`src/rtl/mem_arb_pkg.sv`:
```
// Shared state/owner encodings and default widths for the fetch/data memory port arbiter.
package mem_arb_pkg;
    localparam int ADDR_W_DEF = 32;
    localparam int DATA_W_DEF = 16;

    typedef enum logic [1:0] {
        IDLE   = 2'd0,
        ACCESS = 2'd1,
        RESP   = 2'd2
    } arb_state_t;

    typedef enum logic {
        OWN_IF = 1'b0,
        OWN_DM = 1'b1
    } owner_t;
endpackage

```
`src/rtl/arb_perf_counter.sv`:
```
// 16-bit event counter that sticks at all-ones instead of wrapping.
module arb_perf_counter (
    input  logic        clk,
    input  logic        rst,
    input  logic        inc,
    output logic [15:0] count
);
    always_ff @(posedge clk) begin
        if (rst) begin
            count <= 16'h0000;
        end else if (inc && (count != 16'hFFFF)) begin
            count <= count + 16'h0001;
        end
    end
endmodule

```
`src/rtl/mem_port_arbiter.sv`:
```
// Fetch/data arbiter in front of one single-port memory; optional performance
// counters are built only when ARB_PERF_CNT_EN is defined.
//
// state  | meaning
// IDLE   | no access in flight; a pending request is granted at the next edge
// ACCESS | mem_en held for MEM_LAT cycles from latched owner/addr/we/wdata
// RESP   | one-cycle ack to the owner; no new grant from here
module mem_port_arbiter
    import mem_arb_pkg::*;
#(
    parameter int ADDR_W     = ADDR_W_DEF,
    parameter int DATA_W     = DATA_W_DEF,
    parameter int MEM_LAT    = 2,
    parameter int STARVE_MAX = 3
) (
    input  logic              clk,
    input  logic              rst,
    input  logic              if_req,
    input  logic [ADDR_W-1:0] if_addr,
    output logic              if_ack,
    output logic [DATA_W-1:0] if_rdata,
    input  logic              dm_req,
    input  logic              dm_we,
    input  logic [ADDR_W-1:0] dm_addr,
    input  logic [DATA_W-1:0] dm_wdata,
    output logic              dm_ack,
    output logic [DATA_W-1:0] dm_rdata,
    output logic              mem_en,
    output logic              mem_we,
    output logic [ADDR_W-1:0] mem_addr,
    output logic [DATA_W-1:0] mem_wdata,
    input  logic [DATA_W-1:0] mem_rdata,
    output logic              stall_if,
    output logic              stall_dm,
    output logic [15:0]       perf_conflict,
    output logic [15:0]       perf_busy
);
    localparam int LW = (MEM_LAT > 1) ? $clog2(MEM_LAT) : 1;
    localparam int SW = (STARVE_MAX > 0) ? $clog2(STARVE_MAX + 1) : 1;
    localparam logic [LW-1:0] LAT_LOAD   = LW'(MEM_LAT - 1);
    localparam logic [SW-1:0] STARVE_TOP = SW'(STARVE_MAX);

    arb_state_t        state, state_nx;
    owner_t            owner;
    logic              we_q;
    logic [ADDR_W-1:0] addr_q;
    logic [DATA_W-1:0] wdata_q;
    logic [LW-1:0]     lat_cnt;
    logic [SW-1:0]     starve_cnt;
    logic              grant;
    logic              grant_if;

    // Fetch only beats a concurrent data request once it has lost STARVE_MAX times in a row.
    assign grant_if = if_req & (~dm_req | ((STARVE_MAX != 0) && (starve_cnt == STARVE_TOP)));

    always_comb begin
        state_nx = state;
        grant    = 1'b0;
        mem_en   = 1'b0;
        case (state)
            IDLE: begin
                if (if_req || dm_req) begin
                    grant    = 1'b1;
                    state_nx = ACCESS;
                end
            end
            ACCESS: begin
                mem_en = 1'b1;
                if (lat_cnt == '0) state_nx = RESP;
            end
            RESP:    state_nx = IDLE;
            default: state_nx = IDLE;
        endcase
    end

    always_ff @(posedge clk) begin
        if (rst) begin
            state      <= IDLE;
            owner      <= OWN_IF;
            we_q       <= 1'b0;
            addr_q     <= '0;
            wdata_q    <= '0;
            lat_cnt    <= '0;
            starve_cnt <= '0;
            if_rdata   <= '0;
            dm_rdata   <= '0;
        end else begin
            state <= state_nx;
            if (grant) begin
                owner   <= grant_if ? OWN_IF : OWN_DM;
                addr_q  <= grant_if ? if_addr : dm_addr;
                we_q    <= grant_if ? 1'b0 : dm_we;
                wdata_q <= grant_if ? '0 : dm_wdata;
                lat_cnt <= LAT_LOAD;
                if (grant_if) begin
                    starve_cnt <= '0;
                end else if (if_req && (starve_cnt != STARVE_TOP)) begin
                    starve_cnt <= starve_cnt + 1'b1;
                end
            end
            if (state == ACCESS) begin
                if (lat_cnt != '0) begin
                    lat_cnt <= lat_cnt - 1'b1;
                end else if (owner == OWN_IF) begin
                    if_rdata <= mem_rdata;
                end else if (!we_q) begin
                    dm_rdata <= mem_rdata;
                end
            end
        end
    end

    assign if_ack    = (state == RESP) && (owner == OWN_IF);
    assign dm_ack    = (state == RESP) && (owner == OWN_DM);
    assign mem_we    = mem_en & we_q;
    assign mem_addr  = addr_q;
    assign mem_wdata = wdata_q;
    assign stall_if  = if_req & ~if_ack;
    assign stall_dm  = dm_req & ~dm_ack;

`ifdef ARB_PERF_CNT_EN
    arb_perf_counter u_perf_conflict (
        .clk   (clk),
        .rst   (rst),
        .inc   ((state == IDLE) && if_req && dm_req),
        .count (perf_conflict)
    );

    arb_perf_counter u_perf_busy (
        .clk   (clk),
        .rst   (rst),
        .inc   (state != IDLE),
        .count (perf_busy)
    );
`else
    assign perf_conflict = 16'h0000;
    assign perf_busy     = 16'h0000;
`endif
endmodule
```
`config.mk`:
```
export PLATFORM = ihp-sg13g2
export DESIGN_NAME = mem_port_arbiter
export DESIGN_NICKNAME = d
export VERILOG_FILES = /design/src/rtl/mem_arb_pkg.sv /design/src/rtl/arb_perf_counter.sv /design/src/rtl/mem_port_arbiter.sv
export SDC_FILE = /design/constraint.sdc
export NUM_CORES = 1
export LEC_CHECK = 0
export BUFFER_PORTS_ARGS = -buffer_cell sg13g2_buf_1
export CORE_ASPECT_RATIO = 1.5
export CORE_MARGIN = 20
export CORE_UTILIZATION = 49
export CTS_BUF_LIST = sg13g2_buf_2
export DETAILED_ROUTE_END_ITERATION = 8
export GPL_ROUTABILITY_DRIVEN = 1
export PLACE_DENSITY = 0.81
export SYNTH_ARGS = -nofsm -noshare
export SYNTH_HDL_FRONTEND = slang
export SYNTH_SLANG_ARGS = --single-unit
```
`constraint.sdc`:
```
create_clock -name clk -period 1.2 [get_ports clk]
set_input_delay 0.12 -clock clk [delete_from_list [all_inputs] [get_ports clk]]
set_output_delay 0.12 -clock clk [all_outputs]
set_load 0.01 [all_outputs]
```
==> results.py, run 1 <==
metrics = {
    "synth": {
        "synth_seq_cells": 87,
        "synth-xor-area-share_pct": 0,
        "ys.flop_type": "dfrbpq_1",
        "syn_avg_cell_area_um2": 16.3,
        "synthesis.area_um2": 7670,
        "synth_area_leaders": "dfrbpq_1, a21oi_1, nand2_1",
        "synth-warning-count": 1,
        "yosys.area.top_type": "dfrbpq_1",
        "synth_compound_area_share_pct": 17.2,
        "yosysTopAreaCellShare_pct": 55.6,
        "synth_cell_types": 27,
        "synth_mux_area_share_pct": 0,
        "yosys.area_share.simple_pct": 17.0,
        "synth_comb_area_leader": "compound AO/OA/AOI/OAI gates",
        "synth_cells": 470,
        "seq_area_frac_synth_pct": 55.6,
    },
    "cts": {
        "clk_latency_ns": 0.37,
        "htreeDepth": 4,
        "cts_max_path_buffers": 2,
        "cts_tree": "built",
        "cts_made_buffers": 17,
        "clkTransAtPathRegs_ns": 0.09,
        "cts.sinks": 87,
        "clock-root-buffer": "buf_2",
    },
    "power": {
        "power.density_nw_per_um2": 549,
        "ir_drop_mv": 11.8,
        "power_leakage_nw": 304,
        "power.total_mw": 6.44,
    },
    "route": {
        "wl_per_cell_um": 29.6,
        "drt_iter0_drc": 550,
        "metal2_length_um": 13200,
        "drc": 0,
        "firstDrtPassIters": 4,
        "wl_metal3_um": 10200,
        "vias": 5080,
        "dr_wl_metal4_um": 3070,
        "ant_nets": 0,
        "drt-total-wl_um": 26500,
        "via_per_inst": 5.68,
    },
    "outcome": {
        "status": "finished with violations",
        "violations": "max-fanout violations",
    },
    "timing": {
        "worst_slew_pin_slew_ns": 0.220,
        "finalHoldViolCount": 0,
        "drv_fanout": 1,
        "grt_setup_unrepaired": "yes",
        "final_max_slew_viol_count": 0,
        "tns_ns": 0,
        "relSlewSlack_pct": 91.2,
        "setup_viol": 0,
        "skew_ns": 0.0159,
        "post-route-period-util_pct": 98.2,
        "fmax_ghz": 0.849,
        "period_minus_slack_ns": 1.18,
    },
    "worst_setup_path": {
        "cp_top_family": "simple AND/OR/NAND/NOR gates",
        "endpoint_kind": "flop",
        "path_cells": "nand2b_2 > buf_4 > nor4_2 > buf_8 > buf_1 > nand2b_1 > a21oi_2",
        "cp_slowest_cell": "dfrbpq_1",
        "critical_path_buf_inv_count": 3,
        "cp-start-kind": "flop",
        "crit_type": "reg -> reg",
        "cp_slowest_stage_delay_ns": 0.21,
        "arrival_ns": 1.41,
        "cp.required_ns": 1.43,
        "worst-path-max-fanout": 8,
    },
    "placement": {
        "dp_hpwl_um": 16500,
        "gp_congestion": 0.659,
        "io_buffers": 186,
    },
    "global_route": {
        "grt_max_degree": 17,
        "antenna_found_initial": 0,
        "grt_pass1_wl_um": 38500,
        "overflow": 0,
        "grt_pass1_vias": 4950,
        "grt_use_total_pct": 13.3,
    },
    "die": {
        "rows": 39,
        "start_util_pct": 51.1,
        "num_tap_cells": 0,
        "dieArea_um2": 27500,
        "die_x_um": 142,
        "coreArea_um2": 15000,
        "ios": 219,
        "die_h_um": 193,
    },
    "finish": {
        "final_common_cell": "buf_1",
        "drive_above_1_share_pct": 7.94,
        "antenna_cells": 0,
        "nets": 988,
        "syn2layout_area_growth_pct": 52.8,
        "final_cell_mix": "buf_1, dlygate4sd3_1, nand2_1, tiehi, dfrbpq_1",
    },
    "run": {
        "drv_cap": 0,
    },
    "min_path": {
        "hold_class": "in -> reg",
    },
}
layout make-up:
type | count | area [µm²]
flip-flops and latches | 87 | 4270
repair buffers | 349 | 3540
fillers | 542 | 3280
multi-input cells | 276 | 2640
tie cells | 119 | 864
inverters | 37 | 203
clock buffers | 17 | 154
clock inverters | 9 | 49.0
Yosys cell counts, types with 2 or more instances:
cell type / instances
and2_1: 3
nand2_2: 10
nor2b_1: 2
nand2_1: 91
a21oi_2: 12
nor3_1: 3
buf_8: 3
buf_1: 53
a221oi_1: 32
inv_1: 37
buf_2: 11
a21oi_1: 73
nor2_1: 8
dfrbpq_1: 87
nand2b_1: 17
nand3_1: 17
state kept, by name (all words and copies together) (netlist names):
name,count
mem_addr,32
dm_rdata,16
mem_wdata,16
owner,1
if_rdata,16
starve_cnt,2
we_q,1
state,2
lat_cnt,1
worst min-delay path, delay by kind of cell:
kind,cells,cell delay (ns)
AO/OA/AOI/OAI,2,0.20
buffers and inverters,1,0.06
through the flow:
step / setup WS, ns / instances / area, µm² / util, % / hold WS, ns
2_1_floorplan: 0.229 / 587 / 8520 / - / 0.219
3_3_place_gp: 0.161 / 763 / 9820 / 65.5 / 0.285
3_5_place_dp: 0.0669 / 763 / 9820 / 65.5 / 0.290
4_1_cts: 0.0294 / 886 / 11600 / 77.4 / 0.00229
5_1_grt: -0.0129 / 894 / 11700 / 78.1 / 0.000233
6_report: 0.0216 / 894 / 11700 / 78.1 / 0.0319
per-layer routing:
| metal | global-route usage (%) | share of wire [%] | vias up |
|---|---|---|---|
| Metal1 | - | - | 2328 |
| Metal2 | 36.0 | 50 | 2368 |
| Metal3 | 17.3 | 39 | 380 |
| Metal4 | 2.65 | 12 | 4 |
| Metal5 | 0 | 0.091 | - |
where the power goes:
group          switching, mW  internal (mW)
clock                  0.672          0.300
sequential             0.101           4.18
combinational          0.656          0.525
repair_timing:
action	in CTS	in global routing
endpoints found under the setup margin	0	43
hold buffers	97	1
setup buffers	0	7
gates resized for setup	0	12
hold endpoints to repair	82	1
path summary, 6_finish.rpt:
| check | slack (ns) | cells after the start | from | end |
|---|---|---|---|---|
| worst max-delay path | 0.02 | 7 | state[1] | dm_rdata[14] |
| worst min register to register | 0.31 | 2 | if_rdata[10] | if_rdata[10] |
| worst max register to register | 0.02 | 7 | state[1] | dm_rdata[14] |
| worst min-delay path | 0.03 | 3 | if_addr[17] | mem_addr[17] |
kinds of logic (layout without fill, tap and decap cells):
logic type	Yosys count	count (layout)
compound gates	119	119
buf+inv	105	412
flops	87	87
other cells	2	119
simple gates	157	157
No activity file was read; power rests on OpenSTA's default activity.
==> run 2: changes to the inputs <==
--- a/config.mk
+++ b/config.mk
@@ -6,8 +6,7 @@
 export NUM_CORES = 1
 export LEC_CHECK = 0
 export BUFFER_PORTS_ARGS = -buffer_cell sg13g2_buf_1
-export CORE_ASPECT_RATIO = 1.5
-export CORE_MARGIN = 20
+export CORE_ASPECT_RATIO = 0.6
 export CORE_UTILIZATION = 49
 export CTS_BUF_LIST = sg13g2_buf_2
 export DETAILED_ROUTE_END_ITERATION = 8
==> run 2 against run 1 <==
Against the previous run:
- the run ends with max-fanout violations, negative setup slack unresolved
- clock-buffer cell count stayed put
- non-clock buffer count rose by 2
- sequential power hardly changed
- register-to-register slack is essentially flat
- design area is 0.19% higher
- largest cell class unchanged
- via count shrank 4.2%
==> results.py, run 2 (same netlist as run 1, synthesis figures left out) <==
metrics = {
    "route": {
        "wl_per_cell_um": 26.5,
        "wl_metal3_um": 9170,
        "drc": 0,
        "firstDrtPassIters": 5,
        "drt-total-wl_um": 23700,
        "dr_wl_metal4_um": 1890,
        "drt_iter0_drc": 480,
        "ant_nets": 0,
        "via_per_inst": 5.43,
        "metal2_length_um": 12600,
        "vias": 4867,
    },
    "global_route": {
        "overflow": 0,
        "grt_max_degree": 17,
        "grt_use_total_pct": 11.7,
        "antenna_found_initial": 0,
        "grt_pass1_vias": 4739,
        "grt_pass1_wl_um": 34400,
    },
    "finish": {
        "largest_reg_flops": 32,
        "fill_cells": 636,
        "antenna_cells": 0,
        "drive_above_1_share_pct": 7.25,
        "nets": 990,
        "final_common_cell": "buf_1",
        "final_cell_mix": "buf_1, dlygate4sd3_1, nand2_1, tiehi, dfrbpq_1",
        "syn2layout_area_growth_pct": 53.1,
    },
    "cts": {
        "clk_latency_ns": 0.36,
        "clkTransAtPathRegs_ns": 0.09,
        "cts_made_buffers": 17,
        "cts.sinks": 87,
        "htreeDepth": 4,
        "clock-root-buffer": "buf_2",
        "cts_max_path_buffers": 2,
        "cts_tree": "built",
    },
    "timing": {
        "final_max_slew_viol_count": 0,
        "grt_setup_unrepaired": "yes",
        "tns_ns": -0.0358,
        "setup_slack_ns": -0.0358,
        "relSlewSlack_pct": 90.0,
        "finalHoldViolCount": 0,
        "skew_ns": 0.0197,
        "post-route-period-util_pct": 103,
        "period_minus_slack_ns": 1.24,
        "fmax_ghz": 0.809,
        "drv_fanout": 1,
        "worst_slew_pin_slew_ns": 0.250,
        "setup_viol": 1,
        "timing.hold.ws_ns": 0.0570,
    },
    "worst_setup_path": {
        "crit_type": "in -> reg",
        "endpoint_kind": "flop",
        "cp-start-kind": "input pin",
        "cp.required_ns": 1.39,
        "arrival_ns": 1.42,
        "reg2reg_depth": 6,
        "worst-path-max-fanout": 8,
    },
    "min_path": {
        "hold_class": "in -> reg",
        "whs_path_depth": 3,
    },
    "outcome": {
        "status": "finished with violations",
        "violations": "max-fanout violations, negative setup slack",
    },
    "die": {
        "start_util_pct": 50.5,
        "die_x_um": 197,
        "coreArea_um2": 15200,
        "num_tap_cells": 0,
        "dieArea_um2": 25900,
        "rows": 25,
        "die_h_um": 132,
        "ios": 219,
    },
    "run": {
        "drv_cap": 0,
    },
    "power": {
        "power.density_nw_per_um2": 544,
        "power_leakage_nw": 298,
        "ir_drop_mv": 19.4,
    },
    "placement": {
        "dp_hpwl_um": 16300,
        "gp_congestion": 0.590,
        "io_buffers": 186,
    },
}
==> run 2: per-stage QoR <==
step                      instance area, µm²  total power, mW  cells  worst slack (ns)  util [%]
after floorplan                         8520             4.84    587             0.229         -
after global placement                  9860             5.18    767             0.132      64.9
after detailed placement                9860             5.22    767            0.0157      64.9
after CTS                              11600             6.29    885            0.0251      76.1
after global routing                   11700             6.62    896           -0.0268      77.3
final                                  11700             6.38    896           -0.0358      77.3
==> run 2: where the power goes <==
part           internal (mW)  total, mW  switching [mW]
Clock                  0.300      0.973           0.673
Sequential              4.18       4.27          0.0914
Combinational          0.521       1.14           0.615
==> run 2: layer usage <==
metal   global-route usage [%]  vias up  part of all wire (%)
Metal1                       -     2331                     -
Metal2                    31.3     2263                    53
Metal3                    16.3      269                    39
Metal4                    1.08        4                   8.0
Metal5                       0        -                 0.013
==> run 2: repair_timing <==
item | CTS | global route
hold buffers | 92 | 6
hold endpoints to repair | 82 | 6
resized for setup | 0 | 10
setup endpoints to repair | 0 | 42
setup buffers | 0 | 5
==> run 2: final cells by class <==
type / count / area (µm²) / area share (%)
Tie cell: 119 / 864 / 7.36
Clock inverter: 9 / 49.0 / 0.417
Multi-Input combinational cell: 276 / 2640 / 22.5
Sequential cell: 87 / 4260 / 36.3
Clock buffer: 17 / 154 / 1.31
Inverter: 37 / 203 / 1.73
Timing Repair Buffer: 351 / 3570 / 30.4
==> run 2: path summary, 6_finish.rpt <==
kind                      start           end  slack [ns]
setup reg to reg  starve_cnt[1]  mem_addr[11]        0.03
setup / recovery         if_req  mem_addr[11]       -0.04
hold / removal       if_addr[9]   mem_addr[9]        0.06
hold reg to reg    if_rdata[14]  if_rdata[14]        0.31
==> run 2: critical path, cell delays in order <==
cell,delay (ns)
dlygate4sd3_1,0.37
buf_1,0.12
inv_1,0.11
a21o_1,0.15
buf_8,0.11
buf_2,0.11
nand2_1,0.07
a221oi_1,0.25
==> run 3: changes to the inputs <==
--- a/config.mk
+++ b/config.mk
@@ -12,6 +12,7 @@
 export DETAILED_ROUTE_END_ITERATION = 8
 export GPL_ROUTABILITY_DRIVEN = 1
 export PLACE_DENSITY = 0.81
+export REMOVE_ABC_BUFFERS = 1
 export SYNTH_ARGS = -nofsm -noshare
 export SYNTH_HDL_FRONTEND = slang
 export SYNTH_SLANG_ARGS = --single-unit
==> run 3 against run 2 <==
Against the previous run:
- largest power group unchanged
- first-iteration DRC count fell by 2.3%
- the flow finishes with violations (max-fanout violations)
- setup slack improved by 0.062 ns
- combinational power barely moved
- design area fell by 0.22%
- hold slack got worse by 0.026 ns
- final cell count fell by 0.78%
- die area did not move
- critical path type is now reg -> reg
- clock-buffer cell count did not move
- largest cell class unchanged
- non-clock buffer count fell by 7
==> results.py, run 3 (same netlist as run 1, synthesis figures left out) <==
metrics = {
    "outcome": {
        "status": "finished with violations",
        "violations": "max-fanout violations",
    },
    "finish": {
        "finish.utilization_pct": 77.1,
        "drive_above_1_share_pct": 8.21,
        "antenna_cells": 0,
        "stdcell_area_um2": 11700,
        "largest_reg_flops": 32,
        "final_common_cell": "buf_1",
        "final_cell_mix": "buf_1, dlygate4sd3_1, nand2_1, tiehi, dfrbpq_1",
        "nets": 983,
        "fill_cells": 640,
        "syn2layout_area_growth_pct": 52.7,
    },
    "timing": {
        "skew_ns": 0.0185,
        "drv_fanout": 1,
        "worst_slew_pin_slew_ns": 0.333,
        "finalHoldViolCount": 0,
        "post-route-period-util_pct": 97.9,
        "period_minus_slack_ns": 1.17,
        "final_max_slew_viol_count": 0,
        "tns_ns": 0,
        "fmax_ghz": 0.852,
        "relSlewSlack_pct": 86.7,
        "setup_viol": 0,
        "timing.hold.ws_ns": 0.0309,
        "setup_slack_ns": 0.0258,
    },
    "global_route": {
        "grt_pass1_vias": 4692,
        "grt_use_total_pct": 11.8,
        "grt_pass1_wl_um": 34500,
        "grt_max_degree": 17,
        "antenna_found_initial": 0,
        "overflow": 0,
    },
    "min_path": {
        "hold_class": "in -> reg",
    },
    "die": {
        "dieArea_um2": 25900,
        "ios": 219,
        "die_h_um": 132,
        "start_util_pct": 50.5,
        "die_x_um": 197,
        "coreArea_um2": 15200,
        "rows": 25,
        "num_tap_cells": 0,
    },
    "route": {
        "dr_wl_metal4_um": 1550,
        "drt-total-wl_um": 23800,
        "metal2_length_um": 12400,
        "firstDrtPassIters": 5,
        "drc": 0,
        "vias": 4836,
        "ant_nets": 0,
        "wl_metal3_um": 9860,
        "wl_per_cell_um": 26.8,
        "drt_iter0_drc": 469,
        "via_per_inst": 5.44,
    },
    "placement": {
        "io_buffers": 186,
        "gp_congestion": 0.577,
        "place_ws_ns": 0.0626,
        "dp_hpwl_um": 16900,
        "dpl_cell_area_um2": 9920,
    },
    "cts": {
        "clkTransAtPathRegs_ns": 0.09,
        "clock-root-buffer": "buf_2",
        "htreeDepth": 4,
        "clk_latency_ns": 0.35,
        "cts_made_buffers": 17,
        "cts_tree": "built",
        "cts.sinks": 87,
        "cts_max_path_buffers": 2,
    },
    "power": {
        "power_leakage_nw": 302,
        "ir_drop_mv": 6.56,
        "power.density_nw_per_um2": 546,
    },
    "run": {
        "drv_cap": 0,
    },
    "worst_setup_path": {
        "endpoint_kind": "flop",
        "arrival_ns": 1.40,
        "cp_slowest_stage_delay_ns": 0.21,
        "crit_type": "reg -> reg",
        "worst-path-max-fanout": 7,
        "cp-start-kind": "flop",
        "cp.required_ns": 1.42,
        "path_cells": "nand2b_2 > buf_4 > nor4_2 > buf_8 > buf_1 > nand2_1 > a21oi_2",
        "cp_slowest_cell": "dfrbpq_2",
    },
}
==> run 3: cell types whose count changed in the layout (fill, tap and decap cells not counted), sizes merged <==
cell	delta
dlygate4sd3	-4
buf	-3
==> run 3: layer usage <==
| layer | part of all wire, % | global-route usage [%] | vias up |
|---|---|---|---|
| Metal1 | - | - | 2319 |
| Metal4 | 6.5 | 0.435 | 0 |
| Metal3 | 41 | 17.8 | 254 |
| Metal2 | 52 | 30.3 | 2263 |
| Metal5 | 0 | 0 | - |
==> run 3: final cells by class <==
cell class / count / area (µm²) / share of cell area (%)
Inverter: 37 / 203 / 1.73
Multi-Input combinational cell: 276 / 2640 / 22.5
Sequential cell: 87 / 4260 / 36.4
Tie cell: 119 / 864 / 7.37
Clock buffer: 17 / 154 / 1.32
Clock inverter: 9 / 49.0 / 0.418
Timing Repair Buffer: 344 / 3550 / 30.3
==> run 3: final timing paths <==
| check | endpoint | slack (ns) | cells after the start | from |
|---|---|---|---|---|
| worst max register to register | dm_rdata[15] | 0.03 | 7 | state[1] |
| worst min register to register | if_rdata[3] | 0.31 | 2 | if_rdata[3] |
| worst max-delay path | dm_rdata[15] | 0.03 | 7 | state[1] |
| worst min-delay path | starve_cnt[0] | 0.03 | 3 | if_req |
==> run 3: power breakdown <==
| group | internal, mW | switching, mW |
|---|---|---|
| combinational | 0.539 | 0.623 |
| sequential | 4.18 | 0.0948 |
| clock | 0.300 | 0.652 |
==> run 3: repair_timing <==
item / in CTS / in global routing
setup buffers: 0 / 2
hold endpoints to repair: 81 / 9
setup endpoints to repair: 0 / 35
resized for setup: 0 / 14
hold buffers: 85 / 9
==> run 3: critical path: cells and delay by family (launching register included) <==
family | cells | cell delay (ns)
AO/OA/AOI/OAI | 1 | 0.09
buffers and inverters | 3 | 0.39
flip-flops | 1 | 0.21
AND/OR/NAND/NOR | 3 | 0.38
==> run 3: stage by stage <==
stage | power (mW) | std cells
2_1_floorplan | 4.78 | 519
4_1_cts | 6.31 | 878
3_5_place_dp | 5.26 | 767
5_1_grt | 6.63 | 889
6_report | 6.39 | 889
3_3_place_gp | 5.22 | 765
